## config.mk

```make
export PLATFORM = asap7
export DESIGN_NAME = uart_xcvr_flat
export DESIGN_NICKNAME = d
export VERILOG_FILES = /design/src/rtl/uart_xcvr_if.sv /design/src/rtl/uart_xcvr.sv /design/src/flat_wrapper.sv
export SDC_FILE = /design/constraint.sdc
export NUM_CORES = 1
export LEC_CHECK = 0
export CAP_MARGIN = 20
export CORE_ASPECT_RATIO = 0.75
export CORE_MARGIN = 1
export CORE_UTILIZATION = 40
export CORNER = BC
export DETAILED_ROUTE_END_ITERATION = 16
export DONT_BUFFER_PORTS = 1
export SLEW_MARGIN = 20
export SYNTH_ARGS = -nofsm -noshare
export SYNTH_HDL_FRONTEND = slang
export SYNTH_SLANG_ARGS = --single-unit
```

## constraint.sdc

```tcl
# times in ps, capacitances in fF
create_clock -name clk -period 355 [get_ports clk]
set_input_delay 35.5 -clock clk [delete_from_list [all_inputs] [get_ports clk]]
set_output_delay 35.5 -clock clk [all_outputs]
set_load 0.5 [all_outputs]
```

## src/rtl/uart_xcvr_if.sv

```systemverilog
// Byte-stream side of the UART transceiver: TX and RX valid/ready channels
// plus the per-frame receive status flags.
interface uart_xcvr_if;
  logic [7:0] tx_data;
  logic       tx_valid;
  logic       tx_ready;
  logic [7:0] rx_data;
  logic       rx_valid;
  logic       rx_ready;
  logic       rx_parity_err;
  logic       rx_frame_err;
  logic       rx_overrun;

  modport master (
    output tx_data, tx_valid, rx_ready,
    input  tx_ready, rx_data, rx_valid, rx_parity_err, rx_frame_err, rx_overrun
  );

  modport slave (
    input  tx_data, tx_valid, rx_ready,
    output tx_ready, rx_data, rx_valid, rx_parity_err, rx_frame_err, rx_overrun
  );
endinterface

```

## src/rtl/uart_xcvr.sv

```systemverilog
// Parametrised full-duplex UART: valid/ready byte channels on the bus side,
// oversampled majority-vote receiver with parity/framing/overrun reporting.
module uart_xcvr #(
  parameter int unsigned CLK_FREQ   = 50000000,
  parameter int unsigned BAUD       = 115200,
  parameter int unsigned DATA_BITS  = 8,
  parameter int unsigned PARITY     = 0,
  parameter int unsigned STOP_BITS  = 1,
  parameter int unsigned OVERSAMPLE = 16
) (
  input  logic       clk,
  input  logic       rst_n,
  uart_xcvr_if.slave bus,
  output logic       tx,
  input  logic       rx
);

  localparam int unsigned DIV      = (CLK_FREQ + BAUD * OVERSAMPLE / 2) / (BAUD * OVERSAMPLE);
  localparam int unsigned BIT_CLKS = DIV * OVERSAMPLE;
  localparam int unsigned TxCntW   = $clog2(BIT_CLKS);
  localparam int unsigned DivW     = $clog2(DIV);
  localparam int unsigned TcntW    = $clog2(OVERSAMPLE + 1);

  localparam logic [TxCntW-1:0] TxCntMax = TxCntW'(BIT_CLKS - 1);
  localparam logic [DivW-1:0]   DivMax   = DivW'(DIV - 1);
  localparam logic [2:0]        LastData = 3'(DATA_BITS - 1);
  localparam logic [2:0]        LastStop = 3'(STOP_BITS - 1);

  if (DIV < 2) begin : g_bad_div
    $error("uart_xcvr: derived DIV must be >= 2");
  end
  if (DATA_BITS < 5 || DATA_BITS > 8) begin : g_bad_data_bits
    $error("uart_xcvr: DATA_BITS must be 5..8");
  end
  if (PARITY > 2) begin : g_bad_parity
    $error("uart_xcvr: PARITY must be 0, 1 or 2");
  end
  if (STOP_BITS < 1 || STOP_BITS > 2) begin : g_bad_stop
    $error("uart_xcvr: STOP_BITS must be 1 or 2");
  end
  if (OVERSAMPLE < 8 || (OVERSAMPLE % 2) != 0) begin : g_bad_os
    $error("uart_xcvr: OVERSAMPLE must be even and >= 8");
  end

  typedef enum logic [2:0] {StIdle, StStart, StData, StParity, StStop} state_e;

  // ---------------------------------------------------------------- transmitter
  state_e                tx_state_q, tx_state_d;
  logic [TxCntW-1:0]     tx_cnt_q, tx_cnt_d;
  logic [2:0]            tx_bit_q, tx_bit_d;
  logic [DATA_BITS-1:0]  tx_shift_q, tx_shift_d;
  logic                  tx_par_q, tx_par_d;
  logic                  tx_q, tx_d;
  logic                  tx_bit_end;

  assign tx_bit_end   = (tx_cnt_q == TxCntMax);
  assign bus.tx_ready = (tx_state_q == StIdle);
  assign tx           = tx_q;

  always_comb begin
    tx_state_d = tx_state_q;
    tx_cnt_d   = tx_cnt_q;
    tx_bit_d   = tx_bit_q;
    tx_shift_d = tx_shift_q;
    tx_par_d   = tx_par_q;
    tx_d       = 1'b1;
    if (tx_state_q != StIdle) begin
      tx_cnt_d = tx_bit_end ? '0 : tx_cnt_q + TxCntW'(1);
    end
    case (tx_state_q)
      StIdle: begin
        tx_cnt_d = '0;
        if (bus.tx_valid) begin
          tx_state_d = StStart;
          tx_shift_d = bus.tx_data[DATA_BITS-1:0];
          tx_par_d   = (PARITY == 1) ? ~^bus.tx_data[DATA_BITS-1:0]
                                     : ^bus.tx_data[DATA_BITS-1:0];
        end
      end
      StStart: begin
        if (tx_bit_end) begin
          tx_state_d = StData;
          tx_bit_d   = '0;
        end
      end
      StData: begin
        if (tx_bit_end) begin
          tx_shift_d = tx_shift_q >> 1;
          if (tx_bit_q == LastData) begin
            tx_state_d = (PARITY != 0) ? StParity : StStop;
            tx_bit_d   = '0;
          end else begin
            tx_bit_d = tx_bit_q + 3'd1;
          end
        end
      end
      StParity: begin
        if (tx_bit_end) begin
          tx_state_d = StStop;
          tx_bit_d   = '0;
        end
      end
      StStop: begin
        if (tx_bit_end) begin
          if (tx_bit_q == LastStop) begin
            tx_state_d = StIdle;
          end else begin
            tx_bit_d = tx_bit_q + 3'd1;
          end
        end
      end
      default: tx_state_d = StIdle;
    endcase
    // Line level is registered from the next state so tx changes on the same edge.
    case (tx_state_d)
      StStart:  tx_d = 1'b0;
      StData:   tx_d = tx_shift_d[0];
      StParity: tx_d = tx_par_d;
      default:  tx_d = 1'b1;
    endcase
  end

  always_ff @(posedge clk or negedge rst_n) begin
    if (!rst_n) begin
      tx_state_q <= StIdle;
      tx_cnt_q   <= '0;
      tx_bit_q   <= '0;
      tx_shift_q <= '0;
      tx_par_q   <= 1'b0;
      tx_q       <= 1'b1;
    end else begin
      tx_state_q <= tx_state_d;
      tx_cnt_q   <= tx_cnt_d;
      tx_bit_q   <= tx_bit_d;
      tx_shift_q <= tx_shift_d;
      tx_par_q   <= tx_par_d;
      tx_q       <= tx_d;
    end
  end

  // ------------------------------------------------------------------- receiver
  logic                 rx_meta_q, rx_s_q;
  logic [DivW-1:0]      div_q;
  logic                 tick;
  state_e               rx_state_q, rx_state_d;
  logic [TcntW-1:0]     rx_tcnt_q, rx_tcnt_d, rx_tcnt_nxt;
  logic [1:0]           rx_smp_q, rx_smp_d;
  logic [2:0]           rx_bit_q, rx_bit_d;
  logic [DATA_BITS-1:0] rx_shift_q, rx_shift_d;
  logic                 rx_perr_q, rx_perr_d;
  logic [7:0]           rx_data_q, rx_data_d;
  logic                 rx_valid_q, rx_valid_d;
  logic                 rx_pe_q, rx_pe_d;
  logic                 rx_fe_q, rx_fe_d;
  logic                 rx_ovr_q, rx_ovr_d;
  logic                 rx_maj, rx_centre, rx_accept, rx_exp_par;

  assign tick        = (div_q == DivMax);
  assign rx_tcnt_nxt = rx_tcnt_q + TcntW'(1);
  assign rx_centre   = tick && (rx_tcnt_nxt == TcntW'(OVERSAMPLE));
  assign rx_maj      = (rx_smp_q[0] & rx_smp_q[1]) | (rx_smp_q[0] & rx_s_q) |
                       (rx_smp_q[1] & rx_s_q);
  assign rx_accept   = rx_valid_q & bus.rx_ready;
  assign rx_exp_par  = (PARITY == 1) ? ~^rx_shift_q : ^rx_shift_q;

  assign bus.rx_data       = rx_data_q;
  assign bus.rx_valid      = rx_valid_q;
  assign bus.rx_parity_err = rx_pe_q;
  assign bus.rx_frame_err  = rx_fe_q;
  assign bus.rx_overrun    = rx_ovr_q;

  always_comb begin
    rx_state_d = rx_state_q;
    rx_tcnt_d  = rx_tcnt_q;
    rx_smp_d   = rx_smp_q;
    rx_bit_d   = rx_bit_q;
    rx_shift_d = rx_shift_q;
    rx_perr_d  = rx_perr_q;
    rx_data_d  = rx_data_q;
    rx_pe_d    = rx_pe_q;
    rx_fe_d    = rx_fe_q;
    rx_valid_d = rx_valid_q & ~rx_accept;
    rx_ovr_d   = rx_ovr_q & ~rx_accept;
    // Tick count runs so the third majority sample lands on OVERSAMPLE, then restarts.
    if (rx_state_q != StIdle && tick) begin
      rx_tcnt_d = rx_centre ? '0 : rx_tcnt_nxt;
      if (rx_tcnt_nxt == TcntW'(OVERSAMPLE - 2)) rx_smp_d[0] = rx_s_q;
      if (rx_tcnt_nxt == TcntW'(OVERSAMPLE - 1)) rx_smp_d[1] = rx_s_q;
    end
    case (rx_state_q)
      StIdle: begin
        if (tick && !rx_s_q) begin
          rx_state_d = StStart;
          rx_tcnt_d  = TcntW'(OVERSAMPLE / 2 - 1);
          rx_perr_d  = 1'b0;
        end
      end
      StStart: begin
        if (rx_centre) begin
          rx_state_d = rx_maj ? StIdle : StData;
          rx_bit_d   = '0;
        end
      end
      StData: begin
        if (rx_centre) begin
          rx_shift_d = {rx_maj, rx_shift_q[DATA_BITS-1:1]};
          if (rx_bit_q == LastData) begin
            rx_state_d = (PARITY != 0) ? StParity : StStop;
          end else begin
            rx_bit_d = rx_bit_q + 3'd1;
          end
        end
      end
      StParity: begin
        if (rx_centre) begin
          rx_perr_d  = rx_maj ^ rx_exp_par;
          rx_state_d = StStop;
        end
      end
      StStop: begin
        if (rx_centre) begin
          rx_state_d = StIdle;
          if (!rx_valid_q || rx_accept) begin
            rx_valid_d = 1'b1;
            rx_data_d  = 8'(rx_shift_q);
            rx_pe_d    = (PARITY != 0) && rx_perr_q;
            rx_fe_d    = ~rx_maj;
          end else begin
            rx_ovr_d = 1'b1;
          end
        end
      end
      default: rx_state_d = StIdle;
    endcase
  end

  always_ff @(posedge clk or negedge rst_n) begin
    if (!rst_n) begin
      rx_meta_q  <= 1'b1;
      rx_s_q     <= 1'b1;
      div_q      <= '0;
      rx_state_q <= StIdle;
      rx_tcnt_q  <= '0;
      rx_smp_q   <= 2'b11;
      rx_bit_q   <= '0;
      rx_shift_q <= '0;
      rx_perr_q  <= 1'b0;
      rx_data_q  <= '0;
      rx_valid_q <= 1'b0;
      rx_pe_q    <= 1'b0;
      rx_fe_q    <= 1'b0;
      rx_ovr_q   <= 1'b0;
    end else begin
      rx_meta_q  <= rx;
      rx_s_q     <= rx_meta_q;
      div_q      <= tick ? '0 : div_q + DivW'(1);
      rx_state_q <= rx_state_d;
      rx_tcnt_q  <= rx_tcnt_d;
      rx_smp_q   <= rx_smp_d;
      rx_bit_q   <= rx_bit_d;
      rx_shift_q <= rx_shift_d;
      rx_perr_q  <= rx_perr_d;
      rx_data_q  <= rx_data_d;
      rx_valid_q <= rx_valid_d;
      rx_pe_q    <= rx_pe_d;
      rx_fe_q    <= rx_fe_d;
      rx_ovr_q   <= rx_ovr_d;
    end
  end

endmodule

```

## src/flat_wrapper.sv

```systemverilog
// flat-port wrapper written by rule: the top's interface ports become plain ports
module uart_xcvr_flat 
#(
  parameter int unsigned CLK_FREQ   = 50000000,
  parameter int unsigned BAUD       = 115200,
  parameter int unsigned DATA_BITS  = 8,
  parameter int unsigned PARITY     = 0,
  parameter int unsigned STOP_BITS  = 1,
  parameter int unsigned OVERSAMPLE = 16
)
  (clk, rst_n, tx, rx, bus_tx_data, bus_tx_valid, bus_rx_ready, bus_tx_ready, bus_rx_data, bus_rx_valid, bus_rx_parity_err, bus_rx_frame_err, bus_rx_overrun);
  uart_xcvr_if bus_i ();
  input  logic clk;
  input  logic rst_n;
  output logic tx;
  input  logic rx;
  input wire logic [$bits(bus_i.tx_data)-1:0] bus_tx_data;
  input wire logic [$bits(bus_i.tx_valid)-1:0] bus_tx_valid;
  input wire logic [$bits(bus_i.rx_ready)-1:0] bus_rx_ready;
  output wire logic [$bits(bus_i.tx_ready)-1:0] bus_tx_ready;
  output wire logic [$bits(bus_i.rx_data)-1:0] bus_rx_data;
  output wire logic [$bits(bus_i.rx_valid)-1:0] bus_rx_valid;
  output wire logic [$bits(bus_i.rx_parity_err)-1:0] bus_rx_parity_err;
  output wire logic [$bits(bus_i.rx_frame_err)-1:0] bus_rx_frame_err;
  output wire logic [$bits(bus_i.rx_overrun)-1:0] bus_rx_overrun;
  assign bus_i.tx_data = bus_tx_data;
  assign bus_i.tx_valid = bus_tx_valid;
  assign bus_i.rx_ready = bus_rx_ready;
  assign bus_tx_ready = bus_i.tx_ready;
  assign bus_rx_data = bus_i.rx_data;
  assign bus_rx_valid = bus_i.rx_valid;
  assign bus_rx_parity_err = bus_i.rx_parity_err;
  assign bus_rx_frame_err = bus_i.rx_frame_err;
  assign bus_rx_overrun = bus_i.rx_overrun;
  uart_xcvr #(.CLK_FREQ(CLK_FREQ), .BAUD(BAUD), .DATA_BITS(DATA_BITS), .PARITY(PARITY), .STOP_BITS(STOP_BITS), .OVERSAMPLE(OVERSAMPLE)) u_core (.clk(clk), .rst_n(rst_n), .bus(bus_i), .tx(tx), .rx(rx));
endmodule
```

==> results of run 1 <==
cells in the final DEF (no fill, tap or decap):
| cell | count |
|---|---|
| AOI21x1 | 14 |
| TIEHIx1 | 64 |
| OR2x2 | 7 |
| OA211x2 | 4 |
| AOI211x1 | 1 |
| OR4x1 | 5 |
| NOR2x1 | 14 |
| OAI22x1 | 1 |
| INVx4 | 2 |
| AND4x1 | 8 |
| INVx5 | 2 |
| AND3x1 | 22 |
| OAI21x1 | 9 |
| INVx3 | 1 |
| XOR2x2 | 3 |
| BUFx2 | 9 |
| INVx1 | 46 |
| AND2x2 | 10 |
| NAND2x1 | 25 |
| BUFx4 | 9 |
| AO21x1 | 30 |
| AOI22x1 | 3 |
| XNOR2x2 | 9 |
| OA21x2 | 15 |
| BUFx8 | 1 |
| BUFx12 | 1 |
| TIELOx1 | 1 |
| OR3x1 | 11 |
| AND5x1 | 3 |
| DFFASRHQNx1 | 64 |
| MAJx2 | 1 |
| AO32x1 | 9 |
| OR5x1 | 4 |
power by group through the flow:
stage | clock (mW) | combinational [mW] | sequential, mW
after floorplan | 0 | 0.0811 | 0.247
after global placement | 0 | 0.0842 | 0.249
after detailed placement | 0 | 0.0846 | 0.249
after CTS | 0.215 | 0.0928 | 0.244
after global routing | 0.222 | 0.0987 | 0.246
final | 0.211 | 0.0930 | 0.244
metal layers:
| metal | routed length [um] | track usage (%) |
|---|---|---|
| M5 | 22 | 1.85 |
| M2 | 337 | 14.7 |
| M3 | 347 | 10.2 |
| M4 | 67 | 2.26 |
| M7 | 0 | 0 |
| M6 | 0 | 0 |
registers in the layout, indices dropped and copies added (netlist names):
name                     count
u_core.bus.rx_frame_err      1
u_core.tx_cnt_q              9
u_core.bus.rx_valid          1
u_core.tx                    1
u_core.rx_shift_q            8
u_core.rx_smp_q              2
u_core.rx_s_q                1
u_core.bus.rx_overrun        1
u_core.rx_bit_q              3
u_core.tx_bit_q              3
u_core.tx_par_q              1
u_core.tx_state_q            3
u_core.rx_tcnt_q             5
u_core.div_q                 5
u_core.rx_state_q            3
u_core.rx_meta_q             1
u_core.tx_shift_q            8
u_core.bus.rx_data           8
final cells by class:
class,instances,area (um^2),share of cell area [%]
Sequential cell,64,24.3,44.4
Multi-Input combinational cell,208,21.1,38.6
Tie cell,65,2.84,5.20
Tap cell,70,2.04,3.73
Inverter,46,2.01,3.68
Clock buffer,11,1.33,2.43
Timing Repair Buffer,9,0.656,1.20
Clock inverter,5,0.452,0.826
worst paths after layout:
kind                                   from                     to  slack (ps)  cells after the start
setup reg to reg            u_core.div_q[1]     u_core.rx_bit_q[2]          86                      6
min in group asynchronous             rst_n  u_core.bus.rx_data[1]          27                      1
max in group asynchronous             rst_n          u_core.rx_s_q         244                      1
hold / removal               bus_tx_data[5]   u_core.tx_shift_q[5]           3                      2
setup / recovery            u_core.div_q[1]     u_core.rx_bit_q[2]          86                      6
hold reg to reg            u_core.rx_meta_q          u_core.rx_s_q          32                      1
critical path: cells and delay by family (launching register included):
family	cells	cell delay (ps)
flops	1	61
simple gates	6	194
cells by family (layout without fill, tap and decap cells):
logic type | after synthesis | after routing | share of synthesized area, %
and+or+nand+nor | 109 | 109 | 20.4
adders and majority gates | 1 | 1 | 0.269
AOI/OAI and AO/OA | 86 | 86 | 18.7
DFF | 64 | 64 | 49.7
other | 2 | 65 | 0.179
buffers and inverters | 63 | 71 | 6.84
xor gates and xnor gates | 12 | 12 | 3.95
stage by stage:
stage / util (%) / setup slack, ps / cell area (um^2)
after floorplan: - / 98.1 / 51.5
after global placement: 43.6 / 91.7 / 52.3
after detailed placement: 43.6 / 87.9 / 52.3
after CTS: 45.5 / 85.1 / 54.6
after global routing: 45.6 / 78.7 / 54.7
final: 45.6 / 86.3 / 54.7
==> metrics.txt, run 1 <==
RePlAce Congestion=0.542; cts hold-fix bufs=8; FMAX=3.72 GHz; die footprint=171 um^2; Comb pwr share=17.0%; post-synth top area share=49.7%; CTS root buf=BUFx4; Placed Cells=453; crit path cell chain=NOR2x1 -> AND4x1 -> AND3x1 -> AND3x1 -> AND5x1 -> OR2x2; largest net degree at the start of global routing=65; CP startpoint kind=flip-flop; post-route ant nets=0; CP Class=flip-flop to flip-flop; Slowest cell on crit path=DFFASRHQNx1; Total Neg Setup Slack=0 ps; Post-synth top cells=64 x DFFASRHQNx1, 46 x INVx1, 30 x AO21x1, 25 x NAND2x1, 22 x AND3x1; DRC=0; register area share after synthesis=49.7%; Async SR Flop Fraction=100%; area of the mapped netlist=48.8 um^2; CP Data Required Time=391 ps; Worst Max-Slew Pin Slew=212 ps; Starting Density=40.7%; FF+latch count, synth=64; Final #Nets=416; PortBufs=0; cell mode on critical path=AND3x1; TritonCTS clock tree=done; Pint=0.371 mW; crit-path max FO=12; worst min path class=primary input to flip-flop; fillcell total=609; core area=120 um^2; Max Slew Vio Count=0; Critical Path Max Stage Delay=61 ps; top-count cell post-synth=DFFASRHQNx1; Slew headroom=33.9%; Final period util=75.7%; Starting DRT DRC Count=130; CTS sink cnt=64; post-cts sizing count=0; routed len/inst=1.62 um; vias in the first global route=2872; crit path time final=269 ps; Design Power=0.548 mW; post-synth cell types=29; Leak=25.2 nW; CTS max path bufs=2; ys flop type=DFFASRHQNx1; via count=3210; Hold WS=3.12 ps; PD cells=10000 mW/mm^2; Ant. Diodes=0; Die Wd=14.8 um; Area Growth Syn to Fin=12.1%; Synth area leaders=DFFASRHQNx1 50%, AO21x1 5.4%, NAND2x1 4.5%; Rows=35; Reg power frac=44.5%; clock buffers created by TritonCTS=9; WP data arrival=305 ps; NetSw=0.177 mW; clock skew=3.54 ps; RSZ-0062 raised after global routing=no; Initial DRT Pass Iterations=3; share of post-route cells with drive strength above 1=18.1%; Mean Syn Cell Area=0.145 um^2; hpwl dp=544 um; drt total wl=775 um; die height=11.6 um; Net Sw Frac=32.3%; max cap viols=0; H-tree depth=3; Final setup viols=0; Top Ports=27; grt total ovfl=0; worst skew pair latency=48 ps; via/cell ratio=6.72; Clock Power Share=38.5%; Peak VDD IR=0.00269 V; post-synth top area cell=DFFASRHQNx1; synth warn=1; Final Hold Viols=0; status=finished, final reports clean; post-CTS setup buffers=0; Post-Synthesis Cells=337; crit path capture type=flip-flop; GRT Util Overall=5.82%; first-pass GRT wire length=1300 um; clk slew on worst S/H paths=17 ps; Final Non-Filler Cells=478
(Power assumes the default switching activity.)
==> run 2: changes to the inputs <==
- clock period: 355 -> 270 ps (I/O delays scaled with it)
==> run 2 against run 1 <==
Effect of this change: global-route usage is 0.26 points higher; non-clock buffer count is 18 higher; worst setup slack worse by 67 ps; die area stayed put; via count is 2.2% higher; critical endpoint is now u_core.tx; largest power group unchanged; highest routed layer unchanged.
==> metrics.txt, run 2 (same netlist as run 1, synthesis figures left out) <==
first-pass GRT wire length=1350 um (+3.5%); via count=3281 (+2.2%); Starting DRT DRC Count=117 (-10%); Top Ports=27 (unchanged); TritonCTS clock tree=done; Peak VDD IR=0.00412 V (+53%); Biggest register=u_core.tx_cnt_q; Worst Max-Slew Pin Slew=221 ps (+9.00 ps); placed instance area=53.0 um^2 (+1.5%); Starting Density=40.7% (unchanged); CTS sink cnt=64 (unchanged); clock buffers created by TritonCTS=9 (unchanged); RSZ-0062 raised after global routing=no; post-cts sizing count=0 (unchanged); max cap viols=0 (unchanged); WP data arrival=283 ps (-21 ps); M4 WL=76 um (+13%); CP Data Required Time=302 ps (-89 ps); via/cell ratio=6.63 (-1.3%); commonest non-fill, non-tap cells in the layout=64 x DFFASRHQNx1, 64 x TIEHIx1, 46 x INVx1, 30 x AO21x1, 25 x NAND2x1; Slew headroom=31.1% (-2.8 points); final setup margin=19.2 ps (-67.1 ps); Die Wd=14.8 um (unchanged); largest net degree at the start of global routing=65 (unchanged); Critical Path Max Stage Delay=53 ps (-8 ps); CTS max path bufs=2 (unchanged); vias in the first global route=2926 (+1.9%); Final setup viols=0 (unchanged); RePlAce Congestion=0.556 (+2.6%); worst min path class=primary input to flip-flop; Final #Nets=434 (+4.3%); DR WL M3=362 um (+4.3%); Leak=26.8 nW (+6.7%); CP Class=flip-flop to flip-flop; share of post-route cells with drive strength above 1=21.4% (+3.3 points); CP startpoint kind=flip-flop; H-tree depth=3 (unchanged); PortBufs=0 (unchanged); core area=120 um^2 (unchanged); drt total wl=809 um (+4.4%); Final period util=92.9% (+17 points); Slowest cell on crit path=OR5x1; M2 WL=351 um (+4.2%); Setup WS pre-CTS=22.3 ps (-65.6 ps); grt total ovfl=0 (unchanged); clk slew on worst S/H paths=17 ps (about the same); crit path cell chain=OR5x1 -> OR5x1 -> AO21x1 -> OA211x2 -> OA211x2 -> OAI22x1; die footprint=171 um^2 (unchanged); Initial DRT Pass Iterations=4 (+1); status=finished, final reports clean; Total Neg Setup Slack=0 ps (unchanged); max reg flops=9 (unchanged); routed len/inst=1.63 um (+0.80%); Max Slew Vio Count=0 (unchanged); Rows=35 (unchanged); worst skew pair latency=47 ps (about the same); crit path time final=251 ps (-17.9 ps); clock skew=3.13 ps (-0.413 ps); PD cells=13300 mW/mm^2 (+33%); Area Growth Syn to Fin=15.3%; Design Area, Final=56.2 um^2 (+2.8%); die height=11.6 um (unchanged); DRC=0 (unchanged); crit path capture type=flip-flop; worst path buffer plus inverter count=0 (unchanged); Final Hold Viols=0 (unchanged); Crit path max-delay family=compound AO/OA/AOI/OAI gates; FMAX=3.99 GHz (+7.1%); crit-path max FO=9 (-3); hpwl dp=554 um (+1.9%); Ant. Diodes=0 (unchanged); GRT Util Overall=6.07% (+0.26 points); post-route ant nets=0 (unchanged); CTS root buf=BUFx4
run 2: cell types whose count changed in the layout (fill, tap and decap cells not counted), sizes merged:
cell | previous run | this run
INV | 51 | 49
BUF | 20 | 39
run 2: where the power goes:
group | switching [mW] | leakage [nW] | internal, mW | total, mW
registers | 0.0236 | 6.98 | 0.294 | 0.318
logic | 0.0678 | 18.3 | 0.0680 | 0.136
clock network | 0.134 | 1.57 | 0.160 | 0.295
total | 0.226 | 26.8 | 0.523 | 0.748
run 2: path summary, 6_finish.rpt:
check | start | endpoint | slack (ps) | cells after the start
max reg2reg | u_core.tx_cnt_q[1] | u_core.tx | 19 | 6
min reg2reg | u_core.rx_meta_q | u_core.rx_s_q | 31 | 1
min in group asynchronous | rst_n | u_core.bus.rx_data[1] | 20 | 1
max in group asynchronous | rst_n | u_core.tx | 167 | 1
max | u_core.tx_cnt_q[1] | u_core.tx | 19 | 6
min | bus_tx_data[7] | u_core.tx_shift_q[7] | 4 | 3
run 2: area by class of cell:
class,count,area [um^2]
tap,70,2.04
tie,65,2.84
multi-input combinational,208,21.1
sequential,64,24.3
clock inverter,3,0.262
fill,618,63.7
inverter,46,2.01
timing repair buffer,27,2.10
clock buffer,12,1.62
run 2: worst register-to-register path: stages (launching register included):
cell         delay [ps]
DFFASRHQNx1          53
OR5x1                39
OR5x1                53
AO21x1               26
OA211x2              27
OA211x2              30
OAI22x1              10
run 2: what timing repair did:
item | CTS | global route
hold buffers | 17 | 1
setup buffers | 0 | 0
endpoints found under the hold margin | 77 | 1
run 2: metal layers:
layer | vias up | GRT usage [%] | part of all wire [%]
M1 | 1245 | - | -
M4 | 23 | 2.99 | 9.4
M2 | 1859 | 15.1 | 43
M5 | 0 | 1.51 | 2.2
M6 | 0 | 0 | 0
M7 | - | 0 | 0
M3 | 154 | 10.6 | 45
run 2: stage by stage:
stage / hold WS [ps] / cells / total power, mW / utilization, %
5_1_grt: 1.81 / 495 / 0.774 / 46.9
6_report: 4.33 / 495 / 0.748 / 46.9
3_5_place_dp: 11.2 / 462 / 0.444 / 44.2
4_1_cts: 0.927 / 494 / 0.753 / 46.8
3_3_place_gp: 11.8 / 462 / 0.443 / 44.2
2_1_floorplan: 1.21 / 400 / 0.431 / -
==> run 3: changes to the inputs <==
- HOLD_SLACK_MARGIN: unset -> 12.0
==> run 3 against run 2 <==
Effect of this change: sequential share of layout area is 0.61 points lower; total power up 0.59%; sequential power is essentially flat; combinational power increased by 3%; critical path type unchanged; cell area increased by 1.4%; maximum frequency is 0.10% higher; highest routed layer unchanged; clock power about the same; register-to-register slack barely moved; worst setup slack better by 0.26 ps.
==> metrics.txt, run 3 (same netlist as run 1, synthesis figures left out) <==
status=finished, final reports clean; Slew headroom=23.2% (-7.9 points); DRC=0 (unchanged); commonest non-fill, non-tap cells in the layout=64 x DFFASRHQNx1, 64 x TIEHIx1, 46 x INVx1, 30 x AO21x1, 29 x BUFx2; Design Power=0.753 mW (+0.59%); Total Neg Setup Slack=0 ps (unchanged); CP startpoint kind=flip-flop; Max Slew Vio Count=0 (unchanged); clock buffers created by TritonCTS=9 (unchanged); post-CTS setup buffers=0 (unchanged); hold wc startpoint=bus_rx_ready; placed instance area=53.0 um^2 (unchanged); max reg flops=9 (unchanged); Critical R2R Launch=u_core.tx_cnt_q[1]; crit path cell chain=OR5x1 -> OR5x1 -> AO21x1 -> OA211x2 -> OA211x2 -> OAI22x1; Clock Power Share=39.1% (-0.3 points); post-cts sizing count=0 (unchanged); hpwl dp=554 um (unchanged); Starting DRT DRC Count=104 (-11%); Starting Density=40.7% (unchanged); Pint=0.526 mW (+0.64%); first-pass GRT wire length=1370 um (+1.4%); Hold WS=13.4 ps (+9.09 ps); RSZ-0062 raised after global routing=no; drt total wl=815 um (+0.74%); Worst Max-Slew Pin Slew=246 ps (+25.1 ps); Leak=27.5 nW (+2.4%); CP Data Required Time=302 ps (about the same); share of post-route cells with drive strength above 1=23.4% (+2.0 points); depth of the most critical reg-to-reg path=6 (unchanged); routed len/inst=1.61 um (-1.4%); FMAX=3.99 GHz (+0.10%); worst min path class=primary input to flip-flop; fillcell total=626 (+1.3%); Net Sw Frac=30.1% (-0.034 points); Critical Path Max Stage Delay=53 ps (about the same); CP Class=flip-flop to flip-flop; TritonCTS clock tree=done; cts hold-fix bufs=28 (+11); Peak VDD IR=0.00412 V (-0.12%); CTS root buf=BUFx4; Ant. Diodes=0 (unchanged); largest net degree at the start of global routing=65 (unchanged); CTS sink cnt=64 (unchanged); Reg power frac=42.2% (-0.3 points); Initial DRT Pass Iterations=4 (unchanged); PD cells=13200 mW/mm^2 (-0.83%); crit path capture type=flip-flop; Design Area, Final=57.0 um^2 (+1.4%); Slowest cell on crit path=OR5x1; CP startpoint=u_core.tx_cnt_q[1]; via/cell ratio=6.55 (-1.2%); max cap viols=0 (unchanged); Top Ports=27 (unchanged); worst skew pair latency=47 ps (about the same); Final #Nets=445 (+2.5%); crit path time final=251 ps (-0.259 ps); RePlAce Congestion=0.556 (unchanged); Rows=35 (unchanged); Comb pwr share=18.6% (+0.5 points); WHS Path Cells=4 (+1); die footprint=171 um^2 (unchanged); core area=120 um^2 (unchanged); Final Hold Viols=0 (unchanged); Die Wd=14.8 um (unchanged); Final setup viols=0 (unchanged); GRT Util Overall=6.15% (+0.079 points); CTS max path bufs=2 (unchanged); PortBufs=0 (unchanged); vias in the first global route=2987 (+2.1%); Final period util=92.8% (-0.096 points); WP data arrival=283 ps (about the same); grt total ovfl=0 (unchanged); clk slew on worst S/H paths=16 ps (about the same); Biggest register=u_core.tx_cnt_q; die height=11.6 um (unchanged); NetSw=0.227 mW (+0.48%); Area Growth Syn to Fin=16.9%; H-tree depth=3 (unchanged); via count=3312 (+0.94%); crit-path max FO=9 (unchanged); post-route ant nets=0 (unchanged); clock skew=3.10 ps (-0.0227 ps)
## run 3: path summary, 6_finish.rpt
check / to / slack (ps)
max: u_core.tx / 19
min in group asynchronous: u_core.bus.rx_data[1] / 15
max in group asynchronous: u_core.rx_smp_q[1] / 156
min: u_core.bus.rx_valid / 13
max reg2reg: u_core.tx / 19
min reg2reg: u_core.rx_s_q / 31
## run 3: critical path, delay by kind of cell, from the launching register on
family / cells / cell delay (ps)
AOI/OAI and AO/OA: 4 / 92
DFF: 1 / 53
and+or+nand+nor: 2 / 91
## run 3: metal layers
layer  global-route usage (%)  wire (um)
M3                       11.0        372
M4                       2.97         70
M7                          0          0
M2                       15.1        353
M6                          0          0
M5                       1.51         18
## run 3: area by class of cell
class	count	area [um^2]	area share (%)
tie cells	65	2.84	4.98
clock inverters	3	0.262	0.460
well taps	70	2.04	3.58
multi-input cells	208	21.1	37.0
flip-flops and latches	64	24.3	42.5
clock buffers	12	1.62	2.84
repair buffers	38	2.90	5.09
inverters	46	2.01	3.53
## run 3: metrics by stage
| step | setup slack (ps) | utilization, % | cells |
|---|---|---|---|
| after floorplan | 13.1 | - | 400 |
| after global placement | 24.2 | 44.2 | 462 |
| after detailed placement | 22.3 | 44.2 | 462 |
| after CTS | 19.8 | 47.5 | 505 |
| after global routing | 14.5 | 47.6 | 506 |
| final | 19.4 | 47.6 | 506 |
## run 3: power groups by stage
stage	Clock, mW	Combinational (mW)	Sequential (mW)
after global placement	0	0.120	0.323
after global routing	0.312	0.148	0.319
after CTS	0.300	0.140	0.318
after detailed placement	0	0.120	0.323
after floorplan	0	0.107	0.324
final	0.295	0.140	0.318
